This run uses the IHP SG13G2 PDK with a modified .lib file. The gates' delay, capacitance and power values were changed, so the results differ from those of the original IHP SG13G2. The other PDK files (.lef, .gds, wire RC) are unchanged.

[config.mk]
export PLATFORM = ihp-sg13g2
export DESIGN_NAME = mastermind_round_tracker
export DESIGN_NICKNAME = d
export VERILOG_FILES = /design/src/rtl/mastermind_pkg.sv /design/src/rtl/mastermind_history_ram.sv /design/src/rtl/mastermind_round_tracker.sv
export SDC_FILE = /design/constraint.sdc
export NUM_CORES = 1
export LEC_CHECK = 0
export BUFFER_PORTS_ARGS = -buffer_cell sg13g2_buf_2
export CORE_MARGIN = 30
export CORE_UTILIZATION = 40
export CTS_BUF_LIST = sg13g2_buf_8
export DETAILED_ROUTE_END_ITERATION = 12
export LIB_FILES = /design/modified/sg13g2_stdcell_typ_1p20V_25C.lib
export PLACE_DENSITY_LB_ADDON = 0.1
export SYNTH_ARGS = -nofsm -noshare
export SYNTH_HDL_FRONTEND = slang
export SYNTH_SLANG_ARGS = --single-unit
[constraint.sdc]
create_clock -name clk -period 2.42 [get_ports clk]
set_input_delay 0.484 -clock clk [delete_from_list [all_inputs] [get_ports clk]]
set_output_delay 0.484 -clock clk [all_outputs]
set_load 0.02 [all_outputs]
[src/rtl/mastermind_pkg.sv]
// rtl/mastermind_pkg.sv - shared widths, round states and history entry layout
package mastermind_pkg;

  localparam int COLOR_W = 3;
  localparam int PEGS    = 4;
  localparam int CODE_W  = PEGS * COLOR_W;
  localparam int CNT_W   = 3;
  localparam int HIST_AW = 3;

  typedef enum logic [1:0] {
    PLAY = 2'd0,
    WON  = 2'd1,
    LOST = 2'd2
  } round_state_t;

  typedef struct packed {
    logic [CODE_W-1:0] guess;
    logic [CNT_W-1:0]  red;
    logic [CNT_W-1:0]  white;
  } hist_entry_t;

endpackage

[src/rtl/mastermind_history_ram.sv]
// rtl/mastermind_history_ram.sv - guess history register file with per-entry valid bits
module mastermind_history_ram
  import mastermind_pkg::*;
#(
  parameter int DEPTH = 8
) (
  input  logic               clk,
  input  logic               rst,
  input  logic               clr_all,
  input  logic               wr_en,
  input  logic [HIST_AW-1:0] wr_addr,
  input  hist_entry_t        wr_data,
  input  logic [HIST_AW-1:0] rd_addr,
  output logic               rd_valid,
  output hist_entry_t        rd_data
);

  logic [DEPTH-1:0] valid_q, valid_d;
  hist_entry_t      mem_q [DEPTH];
  hist_entry_t      mem_d [DEPTH];
  logic             rd_valid_q, rd_valid_d;
  hist_entry_t      rd_data_q, rd_data_d;
  logic             wr_in_range, rd_in_range, rd_hit;

  assign wr_in_range = ({1'b0, wr_addr} < (HIST_AW + 1)'(DEPTH));
  assign rd_in_range = ({1'b0, rd_addr} < (HIST_AW + 1)'(DEPTH));

  always_comb begin
    valid_d = valid_q;
    mem_d   = mem_q;
    if (clr_all) begin
      valid_d = '0;
    end else if (wr_en && wr_in_range) begin
      mem_d[wr_addr]   = wr_data;
      valid_d[wr_addr] = 1'b1;
    end
  end

  // Read sees pre-edge contents, so a same-edge write to the selected slot reads as invalid.
  always_comb begin
    rd_hit     = rd_in_range && valid_q[rd_addr];
    rd_valid_d = rd_hit;
    rd_data_d  = rd_hit ? mem_q[rd_addr] : '0;
  end

  always_ff @(posedge clk or posedge rst) begin
    if (rst) begin
      valid_q    <= '0;
      rd_valid_q <= 1'b0;
      rd_data_q  <= '0;
    end else begin
      valid_q    <= valid_d;
      rd_valid_q <= rd_valid_d;
      rd_data_q  <= rd_data_d;
    end
  end

  always_ff @(posedge clk) begin
    mem_q <= mem_d;
  end

  assign rd_valid = rd_valid_q;
  assign rd_data  = rd_data_q;

endmodule

[src/rtl/mastermind_round_tracker.sv]
// rtl/mastermind_round_tracker.sv - per-game guess counter, win/loss FSM and history readback
module mastermind_round_tracker
  import mastermind_pkg::*;
#(
  parameter int MAX_GUESSES = 8,
  parameter int PEGS        = 4,
  parameter int COLOR_W     = 3
) (
  input  logic                    clk,
  input  logic                    reset,
  input  logic                    new_game,
  input  logic                    score_valid,
  input  logic [PEGS*COLOR_W-1:0] guess,
  input  logic [2:0]              red,
  input  logic [2:0]              white,
  input  logic [2:0]              hist_sel,
  output logic                    ready,
  output logic [3:0]              guess_count,
  output logic                    won,
  output logic                    lost,
  output logic [2:0]              last_red,
  output logic [2:0]              last_white,
  output logic                    score_err,
  output logic                    hist_valid,
  output logic [PEGS*COLOR_W-1:0] hist_guess,
  output logic [2:0]              hist_red,
  output logic [2:0]              hist_white
);

  localparam logic [3:0] PEGS_N = 4'(PEGS);
  localparam logic [3:0] MAX_N  = 4'(MAX_GUESSES);

  round_state_t state_q, state_d;
  logic [3:0]   count_q, count_d;
  logic [2:0]   last_red_q, last_red_d;
  logic [2:0]   last_white_q, last_white_d;
  logic         score_err_q, score_err_d;
  logic         legal, full_red;
  logic         wr_en, clr_all;
  hist_entry_t  wr_data, rd_data;
  logic         rd_valid;

  // Sum is taken 4 bits wide so e.g. 7+7 cannot wrap into a legal value.
  assign full_red = ({1'b0, red} == PEGS_N);
  assign legal    = ({1'b0, red} <= PEGS_N) &&
                    (({1'b0, red} + {1'b0, white}) <= PEGS_N) &&
                    (!full_red || (white == 3'd0));

  assign wr_data.guess = guess;
  assign wr_data.red   = red;
  assign wr_data.white = white;

  always_comb begin
    state_d      = state_q;
    count_d      = count_q;
    last_red_d   = last_red_q;
    last_white_d = last_white_q;
    score_err_d  = 1'b0;
    wr_en        = 1'b0;
    clr_all      = 1'b0;
    if (new_game) begin
      state_d      = PLAY;
      count_d      = 4'd0;
      last_red_d   = 3'd0;
      last_white_d = 3'd0;
      clr_all      = 1'b1;
    end else if (state_q == PLAY && score_valid) begin
      if (legal) begin
        wr_en        = 1'b1;
        count_d      = count_q + 4'd1;
        last_red_d   = red;
        last_white_d = white;
        if (full_red) begin
          state_d = WON;
        end else if (count_d == MAX_N) begin
          state_d = LOST;
        end
      end else begin
        score_err_d = 1'b1;
      end
    end
  end

  always_ff @(posedge clk or posedge reset) begin
    if (reset) begin
      state_q      <= PLAY;
      count_q      <= 4'd0;
      last_red_q   <= 3'd0;
      last_white_q <= 3'd0;
      score_err_q  <= 1'b0;
    end else begin
      state_q      <= state_d;
      count_q      <= count_d;
      last_red_q   <= last_red_d;
      last_white_q <= last_white_d;
      score_err_q  <= score_err_d;
    end
  end

  mastermind_history_ram #(
    .DEPTH (MAX_GUESSES)
  ) u_hist (
    .clk      (clk),
    .rst      (reset),
    .clr_all  (clr_all),
    .wr_en    (wr_en),
    .wr_addr  (count_q[HIST_AW-1:0]),
    .wr_data  (wr_data),
    .rd_addr  (hist_sel),
    .rd_valid (rd_valid),
    .rd_data  (rd_data)
  );

  assign ready       = (state_q == PLAY);
  assign won         = (state_q == WON);
  assign lost        = (state_q == LOST);
  assign guess_count = count_q;
  assign last_red    = last_red_q;
  assign last_white  = last_white_q;
  assign score_err   = score_err_q;
  assign hist_valid  = rd_valid;
  assign hist_guess  = rd_data.guess;
  assign hist_red    = rd_data.red;
  assign hist_white  = rd_data.white;

endmodule

[ihp-sg13g2_excerpts/config.mk]
# Excerpt of ihp-sg13g2/config.mk
# A value set with ?= is a default, which the design's own settings replace.
export DONT_USE_CELLS += \
sg13g2_lgcp_1 \
sg13g2_sighold \
sg13g2_slgcp_1 \
sg13g2_dfrbp_2
export IO_PLACER_V ?= Metal2
export IO_PLACER_H ?= Metal3
export CORE_MARGIN ?= 17.5
export PLACE_DENSITY ?= 0.65
export MIN_ROUTING_LAYER    ?= Metal2
export MAX_ROUTING_LAYER    ?= Metal5
[ihp-sg13g2_excerpts/tech.lef]
# Excerpt of ihp-sg13g2/lef/sg13g2_tech.lef
LAYER Metal1
  TYPE ROUTING ;
  DIRECTION HORIZONTAL ;
  PITCH 0.42 ;
  WIDTH 0.16 ;
END Metal1
LAYER Metal2
  TYPE ROUTING ;
  DIRECTION VERTICAL ;
  PITCH 0.48 ;
  WIDTH 0.20 ;
END Metal2
LAYER Metal3
  TYPE ROUTING ;
  DIRECTION HORIZONTAL ;
  PITCH 0.42 ;
  WIDTH 0.20 ;
END Metal3
LAYER Metal4
  TYPE ROUTING ;
  DIRECTION VERTICAL ;
  PITCH 0.48 ;
  WIDTH 0.20 ;
END Metal4
LAYER Metal5
  TYPE ROUTING ;
  DIRECTION HORIZONTAL ;
  PITCH 0.42 ;
  WIDTH 0.20 ;
END Metal5
# Excerpt of ihp-sg13g2/lef/sg13g2_stdcell.lef
SITE CoreSite
  CLASS CORE ;
  SIZE 0.48 BY 3.78 ;
END CoreSite
[ihp-sg13g2_excerpts/setRC.tcl]
# Excerpt of ihp-sg13g2/setRC.tcl
# kohm/um and pF/um, for estimates until the routed wires are extracted.
set_layer_rc -layer Metal2 -resistance 2.53519E-03 -capacitance 1.69121E-04
set_layer_rc -layer Metal3 -resistance 1.54329E-03 -capacitance 1.82832E-04
set_layer_rc -layer Metal4 -resistance 6.31424E-04 -capacitance 1.66454E-04
set_layer_rc -layer Metal5 -resistance 6.84051E-04 -capacitance 8.57431E-05
set_wire_rc -signal -resistance 2.07259E-03 -capacitance 1.73072E-04
set_wire_rc -clock -resistance 2.48603E-03 -capacitance 1.44812E-04
[ihp-sg13g2_excerpts/modified/cells.lib]
/* modified .lib (not the original values) */
/* Excerpt of the modified library that the flow read. It holds, for a selection of cell families,
   the type with the most instances after synthesis of the first run. Some cells of the worst setup
   path after synthesis of the first run are included. Some of that path's arcs have their delay
   table, with only the index points near the path's slews and loads. Of an arc's conditions, only
   those that set its delay on the path are kept. Further tables are examples, with their first few
   index points only. Other cells, attributes and tables are omitted. */
/* /design/modified/sg13g2_stdcell_typ_1p20V_25C.lib (modified) */
library (sg13g2_stdcell_typ_1p20V_25C) {
  delay_model : table_lookup;
  capacitive_load_unit (1,pf);
  leakage_power_unit : "1pW";
  time_unit : "1ns";
  voltage_unit : "1V";
  nom_voltage : 1.2;
  power_lut_template (POWER_7x7ds1) {
    variable_1 : input_transition_time;
    variable_2 : total_output_net_capacitance;
  }
  lu_table_template (TIMING_DELAY_7x7ds1) {
    variable_1 : input_net_transition;
    variable_2 : total_output_net_capacitance;
  }
  power_lut_template (passive_POWER_7x1ds1) {
    variable_1 : input_transition_time;
  }
  cell (sg13g2_a21oi_1) {
    area : 9.072;
    cell_leakage_power : 208.348;
    pin (Y) {
      direction : "output";
      function : "!((A1*A2)+B1)";
      max_capacitance : 0.3;
    }
    pin (A1) {
      direction : "input";
      capacitance : 0.00201933;
    }
    pin (A2) {
      direction : "input";
      capacitance : 0.00204316;
    }
    pin (B1) {
      direction : "input";
      capacitance : 0.00192845;
    }
  }
  cell (sg13g2_a221oi_1) {
    area : 14.5152;
    pin (Y) {
      direction : "output";
      function : "!((A1*A2)+(B1*B2)+C1)";
      max_capacitance : 0.3;
      timing () {
        related_pin : "C1";
        timing_sense : negative_unate;
        timing_type : combinational;
        when : "(!A1 * !A2 * B1 * !B2)";
        cell_fall (TIMING_DELAY_7x7ds1) {
          index_1 ("0.0186, 0.0966, 0.174");
          index_2 ("0.001, 0.0234");
          values ( \
            "0.0261727, 0.0797255", \
            "0.052256, 0.128172", \
            "0.0663448, 0.164681" \
          );
        }
      }
    }
    pin (A1) {
      direction : "input";
      capacitance : 0.00198759;
    }
    pin (A2) {
      direction : "input";
      capacitance : 0.00201165;
    }
    pin (B1) {
      direction : "input";
      capacitance : 0.00195944;
    }
    pin (B2) {
      direction : "input";
      capacitance : 0.0020238;
    }
    pin (C1) {
      direction : "input";
      capacitance : 0.00191345;
    }
  }
  cell (sg13g2_and2_1) {
    area : 9.072;
    cell_leakage_power : 266.963;
    pin (X) {
      direction : "output";
      function : "(A*B)";
      max_capacitance : 0.3;
      timing () {
        related_pin : "A";
        timing_sense : positive_unate;
        timing_type : combinational;
        cell_rise (TIMING_DELAY_7x7ds1) {
          index_1 ("0.0186, 0.0966, 0.174");
          index_2 ("0.001, 0.0234, 0.039");
          values ( \
            "0.0974573, 0.198571, 0.262814", \
            "0.144776, 0.24732, 0.311452", \
            "0.175828, 0.279587, 0.344051" \
          );
        }
      }
    }
    pin (A) {
      direction : "input";
      capacitance : 0.00236458;
    }
    pin (B) {
      direction : "input";
      capacitance : 0.00235859;
    }
  }
  cell (sg13g2_buf_1) {
    area : 7.2576;
    cell_leakage_power : 172.095;
    pin (X) {
      direction : "output";
      function : "A";
      max_capacitance : 0.3;
    }
    pin (A) {
      direction : "input";
      capacitance : 0.00176544;
    }
  }
  cell (sg13g2_buf_16) {
    area : 45.36;
    pin (X) {
      direction : "output";
      function : "A";
      max_capacitance : 4.8;
      timing () {
        related_pin : "A";
        timing_sense : positive_unate;
        timing_type : combinational;
        cell_rise (TIMING_DELAY_7x7ds1) {
          index_1 ("0.0186, 0.0966, 0.174");
          index_2 ("0.001, 0.3744, 0.624");
          values ( \
            "0.0817156, 0.189715, 0.254044", \
            "0.136671, 0.246413, 0.310606", \
            "0.172318, 0.285004, 0.348912" \
          );
        }
      }
    }
    pin (A) {
      direction : "input";
      capacitance : 0.0132989;
    }
  }
  cell (sg13g2_buf_4) {
    area : 14.5152;
    pin (X) {
      direction : "output";
      function : "A";
      max_capacitance : 1.2;
      timing () {
        related_pin : "A";
        timing_sense : positive_unate;
        timing_type : combinational;
        cell_fall (TIMING_DELAY_7x7ds1) {
          index_1 ("0.0186, 0.0966");
          index_2 ("0.001, 0.0936");
          values ( \
            "0.0911691, 0.184903", \
            "0.145774, 0.24098" \
          );
        }
      }
    }
    pin (A) {
      direction : "input";
      capacitance : 0.00288768;
    }
  }
  cell (sg13g2_buf_8) {
    area : 23.5872;
    pin (X) {
      direction : "output";
      function : "A";
      max_capacitance : 2.4;
      timing () {
        related_pin : "A";
        timing_sense : positive_unate;
        timing_type : combinational;
        cell_rise (TIMING_DELAY_7x7ds1) {
          index_1 ("0.0966, 0.174, 0.3294");
          index_2 ("0.001, 0.1872");
          values ( \
            "0.136771, 0.244835", \
            "0.172683, 0.283614", \
            "0.224612, 0.342059" \
          );
        }
      }
    }
    pin (A) {
      direction : "input";
      capacitance : 0.00668131;
    }
  }
  cell (sg13g2_dfrbpq_1) {
    area : 48.9888;
    cell_leakage_power : 648.355;
    pin (Q) {
      direction : "output";
      function : "IQ";
      max_capacitance : 0.3;
      timing () {
        related_pin : "CLK";
        timing_sense : non_unate;
        timing_type : rising_edge;
        cell_rise (TIMING_DELAY_7x7ds1) {
          index_1 ("0.0186, 0.0966, 0.174");
          index_2 ("0.001, 0.0234, 0.039");
          values ( \
            "0.229779, 0.325687, 0.389362", \
            "0.285008, 0.381762, 0.445607", \
            "0.322741, 0.419318, 0.483146" \
          );
        }
      }
    }
    pin (CLK) {
      direction : "input";
      capacitance : 0.00224344;
      internal_power () {
        rise_power (passive_POWER_7x1ds1) {
          index_1 ("0.0186, 0.0966");
          values ( \
            "0.0187796, 0.0181228" \
          );
        }
      }
    }
    pin (D) {
      direction : "input";
      capacitance : 0.00114989;
    }
    pin (RESET_B) {
      direction : "input";
      capacitance : 0.00412019;
    }
    ff (IQ,IQN) {
      clear : "RESET_B'";
      clocked_on : "CLK";
      next_state : "D";
    }
  }
  cell (sg13g2_inv_1) {
    area : 5.4432;
    cell_leakage_power : 84.4243;
    pin (Y) {
      direction : "output";
      function : "!(A)";
      max_capacitance : 0.3;
      timing () {
        related_pin : "A";
        timing_sense : negative_unate;
        timing_type : combinational;
        cell_rise (TIMING_DELAY_7x7ds1) {
          index_1 ("0.0186, 0.0966, 0.174");
          index_2 ("0.001, 0.0234, 0.039");
          values ( \
            "0.0283793, 0.117158, 0.176829", \
            "0.0549701, 0.175783, 0.237832", \
            "0.0682538, 0.222221, 0.291507" \
          );
        }
      }
    }
    pin (A) {
      direction : "input";
      capacitance : 0.00286745;
    }
  }
  cell (sg13g2_mux2_1) {
    area : 18.144;
    cell_leakage_power : 359.655;
    pin (X) {
      direction : "output";
      function : "(!S*A0)+(S*A1)";
      max_capacitance : 0.3;
      timing () {
        related_pin : "S";
        timing_sense : negative_unate;
        timing_type : combinational;
        when : "(A0 * !A1)";
        cell_fall (TIMING_DELAY_7x7ds1) {
          index_1 ("0.0186, 0.0966, 0.174");
          index_2 ("0.001, 0.0234");
          values ( \
            "0.160784, 0.237433", \
            "0.199511, 0.276077", \
            "0.224189, 0.300617" \
          );
        }
      }
      internal_power () {
        related_pin : "S";
        rise_power (POWER_7x7ds1) {
          index_1 ("0.0186, 0.0966");
          index_2 ("0.001, 0.0234, 0.039");
          values ( \
            "0.0144321, 0.0150372, 0.0150809", \
            "0.0142868, 0.0148613, 0.0149542" \
          );
        }
      }
    }
    pin (A0) {
      direction : "input";
      capacitance : 0.00228005;
    }
    pin (A1) {
      direction : "input";
      capacitance : 0.00236538;
    }
    pin (S) {
      direction : "input";
      capacitance : 0.00414125;
    }
  }
  cell (sg13g2_nand2_1) {
    area : 7.2576;
    cell_leakage_power : 118.619;
    pin (Y) {
      direction : "output";
      function : "!(A*B)";
      max_capacitance : 0.3;
      timing () {
        related_pin : "A";
        timing_sense : negative_unate;
        timing_type : combinational;
        cell_rise (TIMING_DELAY_7x7ds1) {
          index_1 ("0.0186, 0.0966, 0.174");
          index_2 ("0.001, 0.0234, 0.039");
          values ( \
            "0.0322596, 0.123342, 0.184736", \
            "0.062062, 0.183908, 0.247493", \
            "0.0769346, 0.231897, 0.303076" \
          );
        }
      }
    }
    pin (A) {
      direction : "input";
      capacitance : 0.00196243;
    }
    pin (B) {
      direction : "input";
      capacitance : 0.00202512;
    }
  }
  cell (sg13g2_nor2b_1) {
    area : 9.072;
    cell_leakage_power : 239.675;
    pin (Y) {
      direction : "output";
      function : "!(A+!B_N)";
      max_capacitance : 0.3;
      internal_power () {
        related_pin : "B_N";
        rise_power (POWER_7x7ds1) {
          index_1 ("0.0186, 0.0966");
          index_2 ("0.001, 0.0234, 0.039");
          values ( \
            "0.00615583, 0.00639181, 0.00637496", \
            "0.00601527, 0.00631732, 0.0064495" \
          );
        }
      }
    }
    pin (A) {
      direction : "input";
      capacitance : 0.00280654;
    }
    pin (B_N) {
      direction : "input";
      capacitance : 0.00217529;
    }
  }
  cell (sg13g2_nor3_1) {
    area : 9.072;
    pin (Y) {
      direction : "output";
      function : "!(A+B+C)";
      max_capacitance : 0.3;
      timing () {
        related_pin : "A";
        timing_sense : negative_unate;
        timing_type : combinational;
        cell_rise (TIMING_DELAY_7x7ds1) {
          index_1 ("0.0186, 0.0966");
          index_2 ("0.001, 0.0234, 0.039");
          values ( \
            "0.0921199, 0.330722, 0.49457", \
            "0.122808, 0.363581, 0.527942" \
          );
        }
      }
    }
    pin (A) {
      direction : "input";
      capacitance : 0.00289054;
    }
    pin (B) {
      direction : "input";
      capacitance : 0.00290137;
    }
    pin (C) {
      direction : "input";
      capacitance : 0.00278281;
    }
  }
  cell (sg13g2_nor4_2) {
    area : 21.7728;
    pin (Y) {
      direction : "output";
      function : "!(A+B+C+D)";
      max_capacitance : 0.6;
      timing () {
        related_pin : "A";
        timing_sense : negative_unate;
        timing_type : combinational;
        cell_rise (TIMING_DELAY_7x7ds1) {
          index_1 ("0.0186, 0.0966, 0.174");
          index_2 ("0.001, 0.0468, 0.078");
          values ( \
            "0.133445, 0.463337, 0.684593", \
            "0.163992, 0.494544, 0.716594", \
            "0.183977, 0.517985, 0.740287" \
          );
        }
      }
    }
    pin (A) {
      direction : "input";
      capacitance : 0.00552852;
    }
    pin (B) {
      direction : "input";
      capacitance : 0.00548847;
    }
    pin (C) {
      direction : "input";
      capacitance : 0.00544518;
    }
    pin (D) {
      direction : "input";
      capacitance : 0.00531261;
    }
  }
  cell (sg13g2_o21ai_1) {
    area : 9.072;
    cell_leakage_power : 139.304;
    pin (Y) {
      direction : "output";
      function : "!((A1+A2)*B1)";
      max_capacitance : 0.3;
      timing () {
        related_pin : "A1";
        timing_sense : negative_unate;
        timing_type : combinational;
        cell_rise (TIMING_DELAY_7x7ds1) {
          index_1 ("0.0186, 0.0966, 0.174");
          index_2 ("0.001, 0.0234");
          values ( \
            "0.10561, 0.353331", \
            "0.15065, 0.404531", \
            "0.179937, 0.448349" \
          );
        }
      }
    }
    pin (A1) {
      direction : "input";
      capacitance : 0.0028321;
    }
    pin (A2) {
      direction : "input";
      capacitance : 0.0028061;
    }
    pin (B1) {
      direction : "input";
      capacitance : 0.00269609;
    }
  }
  cell (sg13g2_or4_1) {
    area : 14.5152;
    cell_leakage_power : 161.342;
    pin (X) {
      direction : "output";
      function : "(A+B+C+D)";
      max_capacitance : 0.3;
      timing () {
        related_pin : "A";
        timing_sense : positive_unate;
        timing_type : combinational;
        cell_rise (TIMING_DELAY_7x7ds1) {
          index_1 ("0.0186, 0.0966");
          index_2 ("0.001, 0.0234");
          values ( \
            "0.078358, 0.159142", \
            "0.128331, 0.208937" \
          );
        }
      }
    }
    pin (A) {
      direction : "input";
      capacitance : 0.00230319;
    }
    pin (B) {
      direction : "input";
      capacitance : 0.00222246;
    }
    pin (C) {
      direction : "input";
      capacitance : 0.00219331;
    }
    pin (D) {
      direction : "input";
      capacitance : 0.00212024;
    }
  }
  cell (sg13g2_tiehi) {
    area : 7.2576;
    cell_leakage_power : 101.035;
    pin (L_HI) {
      direction : "output";
      function : "1";
    }
  }
}
(results with the modified .lib)
### After elaboration in Yosys (flattened, before gate mapping)

Cells that the tools add are included.

| storage, ports and cells | value |
|---|---|
| flip-flop bits (word level) | 184 |
| bits in latches | 0 |
| RAM bits | 0 |
| ROM bits | 0 |
| output and inout port bits | 33 |
| word-level logic and storage cells | 102 |
| memories | 0 |

| cells by class | value |
|---|---|
| add/subtract/negate cells | 2 |
| multiply operators | 0 |
| divide/modulo/power cells | 0 |
| order comparisons | 8 |
| equal/unequal tests | 4 |
| shift operators | 0 |
| multiplexer cells | 34 |
| bitwise operators | 4 |
| reduce and logical (&&, ||, !) cells | 16 |

Operator list:

| operator | count |
|---|---|
| $bwmux W144 | 1 |
| $mux W18 | 4 |
| $bmux W18 S3 | 1 |
| $demux W18 S3 | 1 |
| $mux W3 | 6 |
| $mux W8 | 2 |
| $mux W4 | 3 |
| $mux W2 | 5 |
| $mux W1 | 9 |
| $ge A4 B4 Y1 const B | 2 |
| $lt A3 B4 Y1 const B | 2 |
| $not A3 Y4 | 2 |
| $or A8 B8 Y8 | 1 |
| $reduce_bool A2 Y1 | 3 |
| $logic_and A1 B1 Y1 | 5 |
| $add A3 B3 Y4 | 1 |
| $add A4 B1 Y4 const B | 1 |
| $eq A4 B4 Y1 const B | 1 |
| $le A4 B3 Y1 const B | 1 |
| $lt A4 B1 Y1 const B | 1 |
| $reduce_and A2 Y1 | 2 |
| $bmux W1 S3 | 1 |
| $demux W1 S3 | 1 |
| $eq A3 B3 Y1 const B | 1 |
| 11 further kinds | 11 |

### Longest topological paths before layout

Gate-level depths: netlist of the first run.

| logic depth | value |
|---|---|
| depth in word-level cells | 9 |
| gate-level depth with buffers | 9 |

### Modules after synthesis

Synthesis of the first run repeated with hierarchy kept, for this count alone.

| second synthesis, totals | value |
|---|---|
| cells, all modules | 565 |
| area, all modules | 15484.0 um^2 |

By module, submodules not included:

| module | times used | cells each | area each (um^2) |
|---|---|---|---|
| mastermind_history_ram | 1 | 469 | 14045.3 |
| mastermind_round_tracker | 1 | 96 | 1438.7 |

### Worst setup path after synthesis of the first run

No wires, ideal clock.

| path | value |
|---|---|
| kind | input to register |
| start point | input red[1] |
| end point | register u_hist.mem_q[22] in the netlist's numbering |
| setup time | 183 ps |
| arrival | 1672 ps |
| slack | 565 ps |
| stages on the path | 9 |
| cell sequence | buf_4 > nor3_1 > a221oi_1 > buf_4 > buf_16 > nor4_2 > buf_8 > buf_16 > mux2_1 |

| on the way | value |
|---|---|
| word-level cells in the longest chain between the ends | 8 |
| elaborated cells between the ends (all ways) | 13 |

RTL lines:

| item | line | source |
|---|---|---|
| start: declaration | mastermind_round_tracker.sv:14 | `input logic [2:0] red,` |
| $add A3 B3 Y4 / $eq A3 B3 Y1 (equally long branches) | mastermind_round_tracker.sv:46, mastermind_round_tracker.sv:44 |  |
| $le A4 B3 Y1 / $logic_not A1 Y1 (equally long branches) | mastermind_round_tracker.sv:46, mastermind_round_tracker.sv:47 |  |
| $logic_and A1 B1 Y1 / $logic_or A1 B1 Y1 (equally long branches) | mastermind_round_tracker.sv:45, mastermind_round_tracker.sv:47 |  |
| $logic_and A1 B1 Y1 | mastermind_round_tracker.sv:46 | `(({1'b0, red} + {1'b0, white}) <= PEGS_N) &&` |
| $mux W1 | mastermind_round_tracker.sv:68 | `if (legal) begin` |
| $mux W1 | mastermind_round_tracker.sv:67 | `end else if (state_q == PLAY && score_valid) begin` |
| $mux W1 | mastermind_round_tracker.sv:61 | `if (new_game) begin` |
| $reduce_and A2 Y1 (no line) | n/a |  |
| end signal: assignment | mastermind_history_ram.sv:59 | `mem_q <= mem_d;` |
| end: declaration | mastermind_history_ram.sv:19 | `hist_entry_t mem_q [DEPTH];` |

Parallel ways exist; a longest one is shown, timed or not.
A chain may end at the register's enable or synchronous reset.

### Worst setup path after layout of the first run

| path | value |
|---|---|
| start point | register state_q[1] |
| end point | register u_hist.mem_q[21] in the netlist's numbering |

| on the way | value |
|---|---|
| word-level cells in the longest chain between the ends | 5 |

RTL lines:

| item | line | source |
|---|---|---|
| start: declaration | mastermind_round_tracker.sv:33 | `round_state_t state_q, state_d;` |
| start signal: assignment | mastermind_round_tracker.sv:92 | `state_q <= state_d;` |
| $logic_not A2 Y1 | mastermind_round_tracker.sv:67 |  |
| $logic_and A1 B1 Y1 | mastermind_round_tracker.sv:67 |  |
| $mux W1 | mastermind_round_tracker.sv:67 |  |
| $mux W1 | mastermind_round_tracker.sv:61 |  |
| $reduce_and A2 Y1 (no line) | n/a |  |

Every way passes these cells.

### Use of the excerpt's cells after synthesis of the first run

Instances and area:

| cell type | count | area (um^2) |
|---|---|---|
| dfrbpq_1 | 184 | 9013.9 |
| mux2_1 | 152 | 2757.9 |
| nor2b_1 | 36 | 326.6 |
| buf_1 | 30 | 217.7 |
| a21oi_1 | 25 | 226.8 |
| buf_8 | 12 | 283.0 |
| inv_1 | 10 | 54.4 |
| buf_4 | 7 | 101.6 |
| o21ai_1 | 7 | 63.5 |
| buf_16 | 5 | 226.8 |
| nor4_2 | 4 | 87.1 |
| or4_1 | 4 | 58.1 |
| nor3_1 | 4 | 36.3 |
| nand2_1 | 4 | 29.0 |
| and2_1 | 3 | 27.2 |
| a221oi_1 | 1 | 14.5 |
| tiehi | 1 | 7.3 |
| types not in the excerpt (14) | 97 | 1983.1 |
| all cells | 586 | 15514.9 |

### Slew, load and delay along the worst setup path after synthesis of the first run

No wires, ideal clock.

| start of the path | value |
|---|---|
| kind | input to register |
| input arrival | 0.4840 ns |

Arc by arc:

| cell type | timing arc | edges | input slew (ns) | load capacitance (pF) | arc delay (ns) |
|---|---|---|---|---|---|
| buf_4 | A->X | fall->fall | 0.0000 | 0.0106 | 0.0878 |
| nor3_1 | A->Y | fall->rise | 0.0332 | 0.0020 | 0.1082 |
| a221oi_1 | C1->Y | rise->fall | 0.0813 | 0.0028 | 0.0528 |
| buf_4 | A->X | fall->fall | 0.0758 | 0.0189 | 0.1495 |
| buf_16 | A->X | fall->fall | 0.0455 | 0.0400 | 0.1210 |
| nor4_2 | A->Y | fall->rise | 0.0355 | 0.0068 | 0.1818 |
| buf_8 | A->X | rise->rise | 0.1567 | 0.0470 | 0.1919 |
| buf_16 | A->X | rise->rise | 0.0618 | 0.0418 | 0.1240 |
| mux2_1 | S->X | rise->fall | 0.0384 | 0.0012 | 0.1711 |

| at the end point | value |
|---|---|
| arrival | 1.6722 ns |
| data required time | 2.2373 ns |
| slack | 0.5652 ns |

(results with the modified .lib)
==> results.md, run 1 <==
* Final weighted congestion in routability-driven placement at 0.509
* Crit Path Category: reg2reg
* Standard-cell row count at 52
* Remaining design rule violation count at 0
* Final standard cell area without fillers at 17900 um2
* Metal3 Routed Length at 12700 um
* Number of nets in the finished design at between 800 and 900
* Number of pins with negative max-slew slack in the final report at 0
* Static power due to leakage at 2360 nW
* Clock latency at the later pin of the worst-skew pair at 450 ps
* IO buf count at 57
* Ratio of cells with drive above 1 in the final layout at approximately 16%
* Sink count of the clock tree at roughly 180
* Finished Layout Cells at 855
* Count of different cell masters after synthesis at 31
* Type of the tightest min-delay check: in2reg
* Root buffer selected by CTS: sg13g2_buf_8
* Number of storage elements in the synthesis netlist at 184
* First-pass GRT wire length at 41400 um
* Reg-to-reg slack, setup at roughly 350 ps
* Pins over their fanout limit at 1
* Metal2 Wirelength at 14100 um
* Result of the run: finished, violations left
* CP peak stage delay at 430 ps
* R2R cell count at 5
* Total global-route track usage at 5.52%
* Post-route worst setup slack at about 350 ps
* Measured slew at the worst slew-check pin at between 300 and 400 ps
* Violation count after the first detailed-route iteration at between 150 and 200
* Pin count of the biggest net entering global routing at 17
* Failing checks: fanout limit
* Routed len/inst at ~32 um
* Placed cell area at 16700 um2
* Sequential element share of the synthesized area at between 50% and 60%
* Via count at 4959
* Number of cells on the worst hold path at 3
* Critical Path Sink Type: register
* Critical path fanouts, max at 8
* Most used flip-flop cell after synthesis: sg13g2_dfrbpq_1
* Mapped cell area at around 16000 um2
* Die H at 257 um
* Commonest non-fill, non-tap cells in the layout: sg13g2_dfrbpq_1, sg13g2_mux2_1, sg13g2_tiehi
* Core ar. at 38600 um2
* Post-CTS Setup Bufs at 0
* Most common cell after layout, fill and taps aside: sg13g2_dfrbpq_1
* Sink of the worst hold path: score_err
* Skew final at 12.1 ps
* Cts bufs inserted at 49
* Remaining global-route overflow at 0
* Highest achievable clock rate at slightly below 500 MHz
* Reg2Reg Capture Point: u_hist.mem_q[21]
* Worst vdd rail ir drop at 0.00597 V
* Setup repair after global routing missed its margin: no
* Fin crit period at ~2100 ps
* Number of global-route vias before repair at 5653
* Number of buffers and inverters on the critical path at 1
* Detailed-routing iteration count for the pre-antenna-repair pass at 4
* Power density of the placed cells at between 600 and 700 nW/um2
* Launch instance of the worst min-delay path: red[2]
* CTS tree: done
* Initial core utilization at 40.2%
* Mean number of vias per cell at 5.80
* Top delay family on crit path: simple AND/OR/NAND/NOR gates
* Worst path cell trace: nor2_2 > nand2_1 > nor4_2 > buf_1 > mux2_1
* Post-CTS Resized at 0
* Reg2reg start: state_q[1]
* Pre-CTS worst setup slack at 59.2 ps
* Depth of the CTS H-tree at 5
* Overall die width at 257 um
* Initial antenna violation count at 0
* Synth-to-layout area growth at 15.6%
* Placed Cells at 798
* Critical path's slowest cell: sg13g2_buf_1
* Yosys warnings at 1
* Critical Path Start Type: register
* Antenna Diode Count at 0
* Crit path required time at 2690 ps
* Top routing layer used: Metal4
* Worst rel slew slack at 84.7%
* Crit path arrival time at 2340 ps
* Final setup violation count at 0
* Total Metal4 wirelength after detailed routing at ~160 um
* Tapcells inserted at 0
* Number of buffers between clock root and the deepest sink at 3
* Post-detailed-routing wire length at between 20000 and 30000 um
* Synthesized netlist cell count at 586
* Post-route fraction of the period consumed by the critical path at 85.4%
* DIE AREA at 66000 um2
* Avg Inst Size Synth at 26.5 um2
* Antenna Violating Nets Remaining at 0
* Estimated wirelength of the detail-placed design at 20300 um
* IO Count at slightly below 60
* Post-CTS Hold Buffers at 0
* Clock-pin slew on the worst setup and hold paths at roughly 40 ps
* Final-report hold violation count at 0
* Maximum Capacitance Violations at 0
* Post-Route Setup TNS at 0 ps
worst register-to-register path: cells and delay by family, from the launching register on:
family,cells,stage delay (ps)
flops,1,300
simple gates,3,890
mux,1,270
buf+inv,1,430
where the power goes:
part / total (mW) / internal (mW) / switching [mW]
combinational: 0.784 / 0.572 / 0.212
clock: 3.01 / 2.26 / 0.749
sequential: 7.89 / 7.78 / 0.113
cells in the mapped netlist (3+ instances only):
cell type,number,area share (%)
sg13g2_mux4_1,38,9.3
sg13g2_or3_1,3,0.25
sg13g2_nor2b_1,36,2.1
sg13g2_a21oi_1,25,1.5
sg13g2_buf_2,9,0.53
sg13g2_and2_1,3,0.18
sg13g2_nor2_1,25,1.2
sg13g2_or4_1,4,0.37
sg13g2_buf_1,30,1.4
sg13g2_inv_1,10,0.35
sg13g2_buf_4,7,0.65
sg13g2_nor3_1,4,0.23
sg13g2_dfrbpq_1,184,58
sg13g2_mux2_1,152,18
sg13g2_buf_16,5,1.5
sg13g2_buf_8,12,1.8
sg13g2_nand2_1,4,0.19
sg13g2_nor4_1,5,0.35
sg13g2_o21ai_1,7,0.41
sg13g2_nor4_2,4,0.56
sg13g2_a21o_1,4,0.33
logic make-up (layout without fill, tap and decap cells):
group / Yosys count / count (layout) / share of synthesized area [%]
other cells: 1 / 144 / 0.0468
compound gates: 38 / 38 / 2.36
flops: 184 / 184 / 58.1
buf+inv: 74 / 200 / 6.27
mux: 190 / 190 / 27.1
simple gates: 99 / 99 / 6.12
per-stage QoR:
stage,power [mW],utilization (%),hold slack (ps)
2_1_floorplan,8.62,-,375
3_3_place_gp,8.75,43.4,398
3_5_place_dp,8.76,43.4,402
4_1_cts,11.7,46.5,325
5_1_grt,11.9,46.5,309
6_report,11.7,46.5,355
sequential cells by signal, indices dropped and copies added (netlist names):
register,count
u_hist.rd_data,18
last_white,3
u_hist.valid_q,8
score_err,1
last_red,3
u_hist.rd_valid,1
state_q,2
guess_count,4
u_hist.mem_q,144
metal layers:
layer	up-vias	global-route usage [%]
Metal4	0	0
Metal5	-	0
Metal3	26	9.46
Metal1	2657	-
Metal2	2276	13.0
layout make-up:
cell class	instances	area (um2)
flip-flops and latches	184	9010
multi-input cells	327	5520
tie cells	144	1050
inverters	11	61.7
clock inverters	8	43.5
repair buffers	132	1100
fillers	2180	20600
clock buffers	49	1160
worst max-delay path by stage:
stage                          start                to  slack [ps]  cells past startpoint
after floorplan               red[1]  u_hist.mem_q[22]         570                      9
after global placement        red[0]  u_hist.mem_q[10]          40                      7
after detailed placement      red[0]  u_hist.mem_q[21]          60                      7
after CTS                 state_q[1]  u_hist.mem_q[21]         370                      5
after global routing      state_q[1]  u_hist.mem_q[22]         190                      5
final                     state_q[1]  u_hist.mem_q[21]         350                      5
Note: power is estimated with default switching activity, not from simulation.
==> inputs of run 2 (changes only) <==
--- a/config.mk
+++ b/config.mk
@@ -5,6 +5,7 @@
 export SDC_FILE = /design/constraint.sdc
 export NUM_CORES = 1
 export LEC_CHECK = 0
+export ABC_AREA = 1
 export BUFFER_PORTS_ARGS = -buffer_cell sg13g2_buf_2
 export CORE_MARGIN = 30
 export CORE_UTILIZATION = 40
@@ -12,6 +13,7 @@
 export DETAILED_ROUTE_END_ITERATION = 12
 export LIB_FILES = /design/modified/sg13g2_stdcell_typ_1p20V_25C.lib
 export PLACE_DENSITY_LB_ADDON = 0.1
+export SLEW_MARGIN = 5
 export SYNTH_ARGS = -nofsm -noshare
 export SYNTH_HDL_FRONTEND = slang
 export SYNTH_SLANG_ARGS = --single-unit
==> constraint.sdc (replaced) <==
create_clock -name clk -period 2.2 [get_ports clk]
set_input_delay 0.44 -clock clk [delete_from_list [all_inputs] [get_ports clk]]
set_output_delay 0.44 -clock clk [all_outputs]
set_load 0.02 [all_outputs]
(results with the modified .lib)
==> results.md, run 2 <==
* Result of the run: finished, violations left
* Failing checks: fanout limit
* DIE AREA at 70400 um2 (+6.7%)
* Share of power burned in registers at 66.9% (-0.6 points)
* CTS tree: done
* Total global-route track usage at 6.77% (+1.2 points)
* Avg Inst Size Synth at 15.4 um2 (-42%)
* Core ar. at 41800 um2 (+8.4%)
* Post-route worst setup slack at 221 ps (-134 ps)
* Pin count of the biggest net entering global routing at 17 (unchanged)
* Worst vdd rail ir drop at 0.0122 V (+100%)
* Most common cell after layout, fill and taps aside: sg13g2_nand2_1
* Setup repair after global routing missed its margin: no
* Number of storage elements in the synthesis netlist at 184 (unchanged)
* Final Hold Slack at 304 ps (-51.1 ps)
* Maximum Capacitance Violations at 0 (unchanged)
* Number of pins with negative max-slew slack in the final report at 0 (unchanged)
* First-pass GRT wire length at 54000 um (+31%)
* CP peak stage delay at 320 ps (-110 ps)
* Sequential element share of the synthesized area at 53.4% (-4.7 points)
* Number of nets in the finished design at 1416 (+62%)
* Dominant combinational cell family by area after synthesis: simple AND/OR/NAND/NOR gates
* Switching share of total power at 10.8% (+1.7 points)
* Placed cell area at 18200 um2 (+8.7%)
* Critical Path Sink Type: register
* Fin crit period at 1980 ps (-86.4 ps)
* Ratio of cells with drive above 1 in the final layout at 12.7% (-3.2 points)
* Antenna Diode Count at 0 (unchanged)
* Finished Layout Cells at 1397 (+63%)
* Combinational cell fraction of total power at 5.7% (-1.0 points)
* Post-route fraction of the period consumed by the critical path at 90.0% (+4.6 points)
* Standard-cell row count at 54 (+3.8%)
* Critical Path Start Type: register
* Post-CTS Resized at 0 (unchanged)
* Internal power at 10.9 mW (+2.8%)
* Crit path arrival time at 2240 ps (-100 ps)
* Basic-gate share of the synthesized area counting and, or, nand and nor cells at 20.6% (+14 points)
* Post-detailed-routing wire length at 35300 um (+31%)
* Count of different cell masters after synthesis at 25 (-19%)
* Via count at 7464 (+51%)
* Cell with the most instances after synthesis: sg13g2_nand2_1
* Initial antenna violation count at 0 (unchanged)
* Sink of the worst hold path: last_white[0]
* Worst rel slew slack at 83.3% (-1.5 points)
* IO buf count at 57 (unchanged)
* Initial core utilization at 40.3% (+0.14 points)
* Post-CTS Setup Bufs at 0 (unchanged)
* Top delay family on crit path: simple AND/OR/NAND/NOR gates
* Reg2Reg Capture Point: u_hist.mem_q[89]
* Remaining design rule violation count at 0 (unchanged)
* Mean number of vias per cell at 5.34 (-7.9%)
* Measured slew at the worst slew-check pin at 420 ps (+36.8 ps)
* Final setup violation count at 0 (unchanged)
* Number of buffers between clock root and the deepest sink at 3 (unchanged)
* Reg-to-reg slack, setup at 220 ps (-130 ps)
* Synthesized-area fraction occupied by xor and xnor cells at 0.172% (+0.17 points)
* Metal3 Routed Length at 16100 um (+27%)
* Post-synthesis compound-gate area fraction at 14.1% (+12 points)
* Type of the tightest min-delay check: in2reg
* Final weighted congestion in routability-driven placement at 0.477 (-6.3%)
* Commonest non-fill, non-tap cells in the layout: sg13g2_nand2_1, sg13g2_dfrbpq_1, sg13g2_a21oi_1
* Metal2 Wirelength at 18700 um (+33%)
* Power density of the placed cells at 631 nW/um2 (-3.2%)
* Skew final at 7.42 ps (-4.71 ps)
* Synth top area share at 53.4% (-4.7 points)
* Remaining global-route overflow at 0 (unchanged)
* Sink count of the clock tree at 184 (unchanged)
* Part of the total power dissipated in the clock network at 27.4% (+1.6 points)
* Cts bufs inserted at 49 (unchanged)
* R2R cell count at 8 (+3)
* Crit Path Category: reg2reg
* Die H at 265 um (+3.3%)
* Yosys warnings at 1 (unchanged)
* Critical path fanouts, max at 8 (unchanged)
* Estimated wirelength of the detail-placed design at 26900 um (+33%)
* Number of cells on the worst hold path at 3 (unchanged)
* Placed Cells at 1340 (+68%)
* Number of flip-flops under the largest register name at 144 (unchanged)
* Static power due to leakage at 2520 nW (+6.9%)
* Depth of the CTS H-tree at 5 (unchanged)
* Area leader, netlist: sg13g2_dfrbpq_1
* Reg with most FFs: u_hist.mem_q
* Crit path required time at 2460 ps (-230 ps)
* Routed len/inst at 25.3 um (-20%)
* Most used flip-flop cell after synthesis: sg13g2_dfrbpq_1
* Overall die width at 265 um (+3.3%)
* Top routing layer used: Metal4
* Overall power after layout at 12.2 mW (+4.7%)
* Antenna Violating Nets Remaining at 0 (unchanged)
* IO Count at 58 (unchanged)
* Share of cell area taken by muxes after synthesis at 0% (-27 points)
* Synthesized netlist cell count at 1098 (+87%)
* Main area contributors after synthesis: sg13g2_dfrbpq_1, sg13g2_a21oi_1, sg13g2_nand2_1
* Final standard cell area without fillers at 19400 um2 (+8.1%)
* Number of global-route vias before repair at 7672 (+36%)
* Number of buffers and inverters on the critical path at 3 (+2)
* Launch instance of the worst min-delay path: white[0]
* Pre-CTS worst setup slack at -64.4 ps (-124 ps)
* Clock-pin slew on the worst setup and hold paths at 40 ps (about the same)
* Detailed-routing iteration count for the pre-antenna-repair pass at 6 (+2)
* Reg2reg start: state_q[1]
* Synth-to-layout area growth at 15.0%
* Violation count after the first detailed-route iteration at 268 (+65%)
* Final-report hold violation count at 0 (unchanged)
* Worst path cell trace: nor3_2 > nor2b_2 > nor2b_2 > buf_2 > buf_2 > buf_1 > nand3_1 > nand2_2
* Tapcells inserted at 0 (unchanged)
* Total Metal4 wirelength after detailed routing at 479 um (+200%)
* Highest achievable clock rate at 505 MHz (+4.4%)
* Mapped cell area at 16900 um2 (+8.8%)
* Clock latency at the later pin of the worst-skew pair at 450 ps (about the same)
* Most frequent cells after synthesis: sg13g2_nand2_1, sg13g2_dfrbpq_1, sg13g2_a21oi_1
* Pins over their fanout limit at 1 (unchanged)
* Post-Route Setup TNS at 0 ps (unchanged)
* Root buffer selected by CTS: sg13g2_buf_8
* Post-CTS Hold Buffers at 0 (unchanged)
* Switching power summed over all nets at 1.33 mW (+24%)
* Final core utilization at 46.4% (-0.12 points)
* Critical path's slowest cell: sg13g2_dfrbpq_1
## run 2: area by class of cell
type                    count  area (um2)
inverters                 118         648
clock inverters             8        43.5
tie cells                 144        1050
repair buffers            200        1610
clock buffers              49        1160
fillers                  2558       22400
multi-input cells         694        5890
flip-flops and latches    184        9010
## run 2: kinds of logic (layout without fill, tap and decap cells)
group                     count (synthesis)  in the layout
DFF                                     184            184
AOI/OAI and AO/OA                       260            260
and+or+nand+nor                         432            432
other                                     1            144
xor gates and xnor gates                  2              2
buffers and inverters                   219            375
## run 2: worst reg2reg max path: stages, from the launching register on
cell	delay, ps
sg13g2_dfrbpq_1	320
sg13g2_nor3_2	140
sg13g2_nor2b_2	160
sg13g2_nor2b_2	280
sg13g2_buf_2	260
sg13g2_buf_2	200
sg13g2_buf_1	200
sg13g2_nand3_1	150
sg13g2_nand2_2	90
## run 2: how the worst max path moves through the flow
stage / start / end / cells past startpoint
2_1_floorplan: white[1] / u_hist.mem_q[112] / 13
3_3_place_gp: hist_sel[0] / u_hist.rd_data[5] / 9
3_5_place_dp: red[0] / u_hist.mem_q[20] / 10
4_1_cts: state_q[1] / u_hist.mem_q[20] / 7
5_1_grt: state_q[1] / u_hist.mem_q[138] / 8
6_report: state_q[1] / u_hist.mem_q[89] / 8
## run 2: routing by layer
metal | up-vias | track usage (%)
Metal4 | 0 | 0
Metal3 | 65 | 11.4
Metal2 | 3304 | 16.1
Metal1 | 4095 | -
Metal5 | - | 0
## run 2: power groups by stage
stage / Combinational (mW) / Clock, mW / Sequential, mW
3_3_place_gp: 0.703 / 0 / 8.27
6_report: 0.701 / 3.35 / 8.18
4_1_cts: 0.707 / 3.39 / 8.18
3_5_place_dp: 0.704 / 0 / 8.28
5_1_grt: 0.795 / 3.52 / 8.19
2_1_floorplan: 0.478 / 0 / 8.27
==> inputs of run 3 (changes only) <==
--- a/config.mk
+++ b/config.mk
@@ -16,4 +16,5 @@
 export SLEW_MARGIN = 5
 export SYNTH_ARGS = -nofsm -noshare
 export SYNTH_HDL_FRONTEND = slang
+export SYNTH_HIERARCHICAL = 1
 export SYNTH_SLANG_ARGS = --single-unit
(results with the modified .lib)
==> results.md, run 3 <==
* Reg-to-reg slack, setup at 150 ps (-70 ps)
* IO buf count at 57 (unchanged)
* Worst rel slew slack at 81.7% (-1.5 points)
* Number of nets in the finished design at 1415 (-0.071%)
* Clock latency at the later pin of the worst-skew pair at 450 ps (about the same)
* Via count at 7344 (-1.6%)
* Top delay family on crit path: simple AND/OR/NAND/NOR gates
* Final core utilization at 48.1% (+1.8 points)
* Final weighted congestion in routability-driven placement at 0.472 (-1.0%)
* Crit Path Category: reg2reg
* Routed len/inst at 23.7 um (-6.3%)
* Count of different cell masters after synthesis at 28 (+12%)
* Worst path cell trace: nor2_2 > nand2_2 > inv_2 > nand3_1 > nor2_2 > nand2_2 > nor2b_2 > inv_2 > nor3_2 > buf_8 > buf_1 > buf_1 > a21oi_2
* Metal3 Routed Length at 15800 um (-2.1%)
* Critical Path Start Type: register
* Static power due to leakage at 2380 nW (-5.5%)
* Synth-to-layout area growth at 18.4%
* Main area contributors after synthesis: sg13g2_dfrbpq_1, sg13g2_a21oi_1, sg13g2_nor2_1
* Critical Path Sink Type: register
* CP peak stage delay at 290 ps (-30 ps)
* Mean number of vias per cell at 5.26 (-1.5%)
* Number of cells on the worst hold path at 3 (unchanged)
* Depth of the CTS H-tree at 5 (unchanged)
* Most frequent cells after synthesis: sg13g2_a21oi_1, sg13g2_nor2_1, sg13g2_dfrbpq_1
* Tapcells inserted at 0 (unchanged)
* Reg2Reg Capture Point: u_hist/mem_q[14]
* Sink count of the clock tree at 184 (unchanged)
* Number of flip-flops under the largest register name at 144 (unchanged)
* Highest achievable clock rate at 488 MHz (-3.3%)
* Launch instance of the worst min-delay path: guess[5]
* Worst vdd rail ir drop at 0.0113 V (-7.4%)
* Core ar. at 40700 um2 (-2.8%)
* Failing checks: fanout limit
* Overall die width at 263 um (-0.78%)
* Number of pins with negative max-slew slack in the final report at 0 (unchanged)
* Most used flip-flop cell after synthesis: sg13g2_dfrbpq_1
* IO Count at 58 (unchanged)
* Root buffer selected by CTS: sg13g2_buf_8
* Result of the run: finished, violations left
* Placed cell area at 18200 um2 (+0.17%)
* Final standard cell area without fillers at 19600 um2 (+0.93%)
* Detailed-routing iteration count for the pre-antenna-repair pass at 6 (unchanged)
* Crit path required time at 2470 ps (about the same)
* Fin crit period at 2050 ps (+68.0 ps)
* Metal2 Wirelength at 16900 um (-9.6%)
* Critical path fanouts, max at 6 (-2)
* Clock-pin slew on the worst setup and hold paths at 40 ps (about the same)
* Remaining global-route overflow at 0 (unchanged)
* Standard-cell row count at 53 (-1.9%)
* Number of storage elements in the synthesis netlist at 184 (unchanged)
* Maximum Capacitance Violations at 0 (unchanged)
* Estimated wirelength of the detail-placed design at 25600 um (-4.8%)
* Final setup violation count at 0 (unchanged)
* R2R cell count at 13 (+5)
* Remaining design rule violation count at 0 (unchanged)
* Setup repair after global routing missed its margin: yes
* Antenna Violating Nets Remaining at 0 (unchanged)
* Total global-route track usage at 6.45% (-0.32 points)
* Mapped cell area at 16500 um2 (-2.0%)
* Type of the tightest min-delay check: in2reg
* DIE AREA at 69400 um2 (-1.6%)
* Cell with the most instances after synthesis: sg13g2_a21oi_1
* Most common cell after layout, fill and taps aside: sg13g2_a21oi_1
* Measured slew at the worst slew-check pin at 458 ps (+38.5 ps)
* Area leader, netlist: sg13g2_dfrbpq_1
* Ratio of cells with drive above 1 in the final layout at 14.5% (+1.7 points)
* Sequential element share of the synthesized area at 54.5% (+1.1 points)
* Pin count of the biggest net entering global routing at 17 (unchanged)
* Register area at 9020 um2 (about the same)
* Violation count after the first detailed-route iteration at 242 (-9.7%)
* Reg2reg start: state_q[0]
* Reg with most FFs: u_hist/mem_q
* Initial core utilization at 40.7% (+0.32 points)
* Layout filler cell count at 2477 (-3.2%)
* Critical path's slowest cell: sg13g2_dfrbpq_2
* Post-detailed-routing wire length at 33100 um (-6.4%)
* Synth top area share at 54.5% (+1.1 points)
* First-pass GRT wire length at 51600 um (-4.6%)
* Number of buffers between clock root and the deepest sink at 3 (unchanged)
* Placed Cells at 1335 (-0.37%)
* Number of buffers and inverters on the critical path at 5 (+2)
* Multi-input gate area in the final layout at 5740 um2 (-2.4%)
* Commonest non-fill, non-tap cells in the layout: sg13g2_a21oi_1, sg13g2_nor2_1, sg13g2_dfrbpq_1
* Initial antenna violation count at 0 (unchanged)
* Yosys warnings at 4 (+3)
* Final Hold Slack at 253 ps (-50.8 ps)
* CTS tree: done
* Pins over their fanout limit at 1 (unchanged)
* Avg Inst Size Synth at 15.6 um2 (+1.4%)
* Finished Layout Cells at 1396 (-0.072%)
* Final-report hold violation count at 0 (unchanged)
* Die H at 263 um (-0.78%)
* Synthesized netlist cell count at 1061 (-3.4%)
* Number of global-route vias before repair at 7745 (+0.95%)
* Power density of the placed cells at 582 nW/um2 (-7.6%)
* Antenna Diode Count at 0 (unchanged)
* Post-route fraction of the period consumed by the critical path at 93.1% (+3.1 points)
* Total Metal4 wirelength after detailed routing at 359 um (-25%)
* Crit path arrival time at 2320 ps (+80 ps)
* Cts bufs inserted at 49 (unchanged)
* Sink of the worst hold path: u_hist/mem_q[119]
* Skew final at 8.00 ps (+0.586 ps)
[run 3: cell types whose count changed after synthesis, moves of 21 or more]
| cell | delta |
|---|---|
| sg13g2_o21ai_1 | -73 |
| sg13g2_inv_1 | +32 |
| sg13g2_a21oi_2 | +22 |
| sg13g2_nand2_1 | -121 |
| sg13g2_a21oi_1 | +53 |
| sg13g2_buf_1 | -21 |
| sg13g2_nor2_1 | +122 |
| sg13g2_nand2_2 | -30 |
| sg13g2_nand2b_1 | +57 |
| sg13g2_nand3_1 | -92 |
[run 3: worst reg2reg max path, delay by kind of cell (launching register included)]
family / cells / stage delay (ps)
DFF: 1 / 290
AOI/OAI and AO/OA: 1 / 50
and+or+nand+nor: 7 / 970
buffers and inverters: 5 / 560
[run 3: power by group]
group          internal (mW)  switching (mW)  total [mW]
logic                  0.195           0.217       0.412
registers               7.62          0.0217        7.64
clock network           2.49           0.855        3.34
[run 3: routing by layer]
metal / global-route usage (%) / up-vias / part of all wire, %
Metal1: - / 4007 / -
Metal2: 14.8 / 3277 / 51
Metal3: 11.3 / 58 / 48
Metal4: 0 / 2 / 1.1
Metal5: 0 / - / 0.0060
[run 3: what timing repair did]
action | CTS | global route
setup buffers | 0 | 4
setup endpoints to repair | 0 | 98
resized for setup | 0 | 22
hold buffers | 0 | 0
[run 3: per-stage QoR]
| stage | setup TNS [ps] | power, mW | setup slack [ps] |
|---|---|---|---|
| after CTS | 0 | 11.4 | 72.3 |
| after global routing | -64.3 | 11.6 | -27.9 |
| after detailed placement | -4350 | 8.15 | -117 |
| after global placement | -4220 | 8.15 | -140 |
| final | 0 | 11.4 | 153 |
| after floorplan | 0 | 7.99 | 219 |
[run 3: worst max path at each step]
stage	cells after the start	startpoint	to	slack, ps
floorplan	13	white[1]	u_hist/mem_q[114]	220
global placement	13	white[1]	u_hist/mem_q[79]	-140
detailed placement	13	red[2]	u_hist/mem_q[79]	-120
CTS	12	state_q[1]	u_hist/mem_q[79]	70
global route	12	state_q[0]	u_hist/mem_q[79]	-30
finish	13	state_q[0]	u_hist/mem_q[14]	150
[run 3: area by class of cell]
class                   count  area share [%]
clock buffers              49            5.90
flip-flops and latches    184            46.1
repair buffers            198            8.86
tie cells                 144            5.34
inverters                 151            4.29
clock inverters             8           0.222
multi-input cells         662            29.3
[run 3: cells by family after synthesis]
group / after synthesis / synth area share (%)
xor gates and xnor gates: 1 / 0.0878
other: 1 / 0.0439
AOI/OAI and AO/OA: 280 / 16.5
and+or+nand+nor: 381 / 18.1
DFF: 184 / 54.5
buffers and inverters: 214 / 10.8
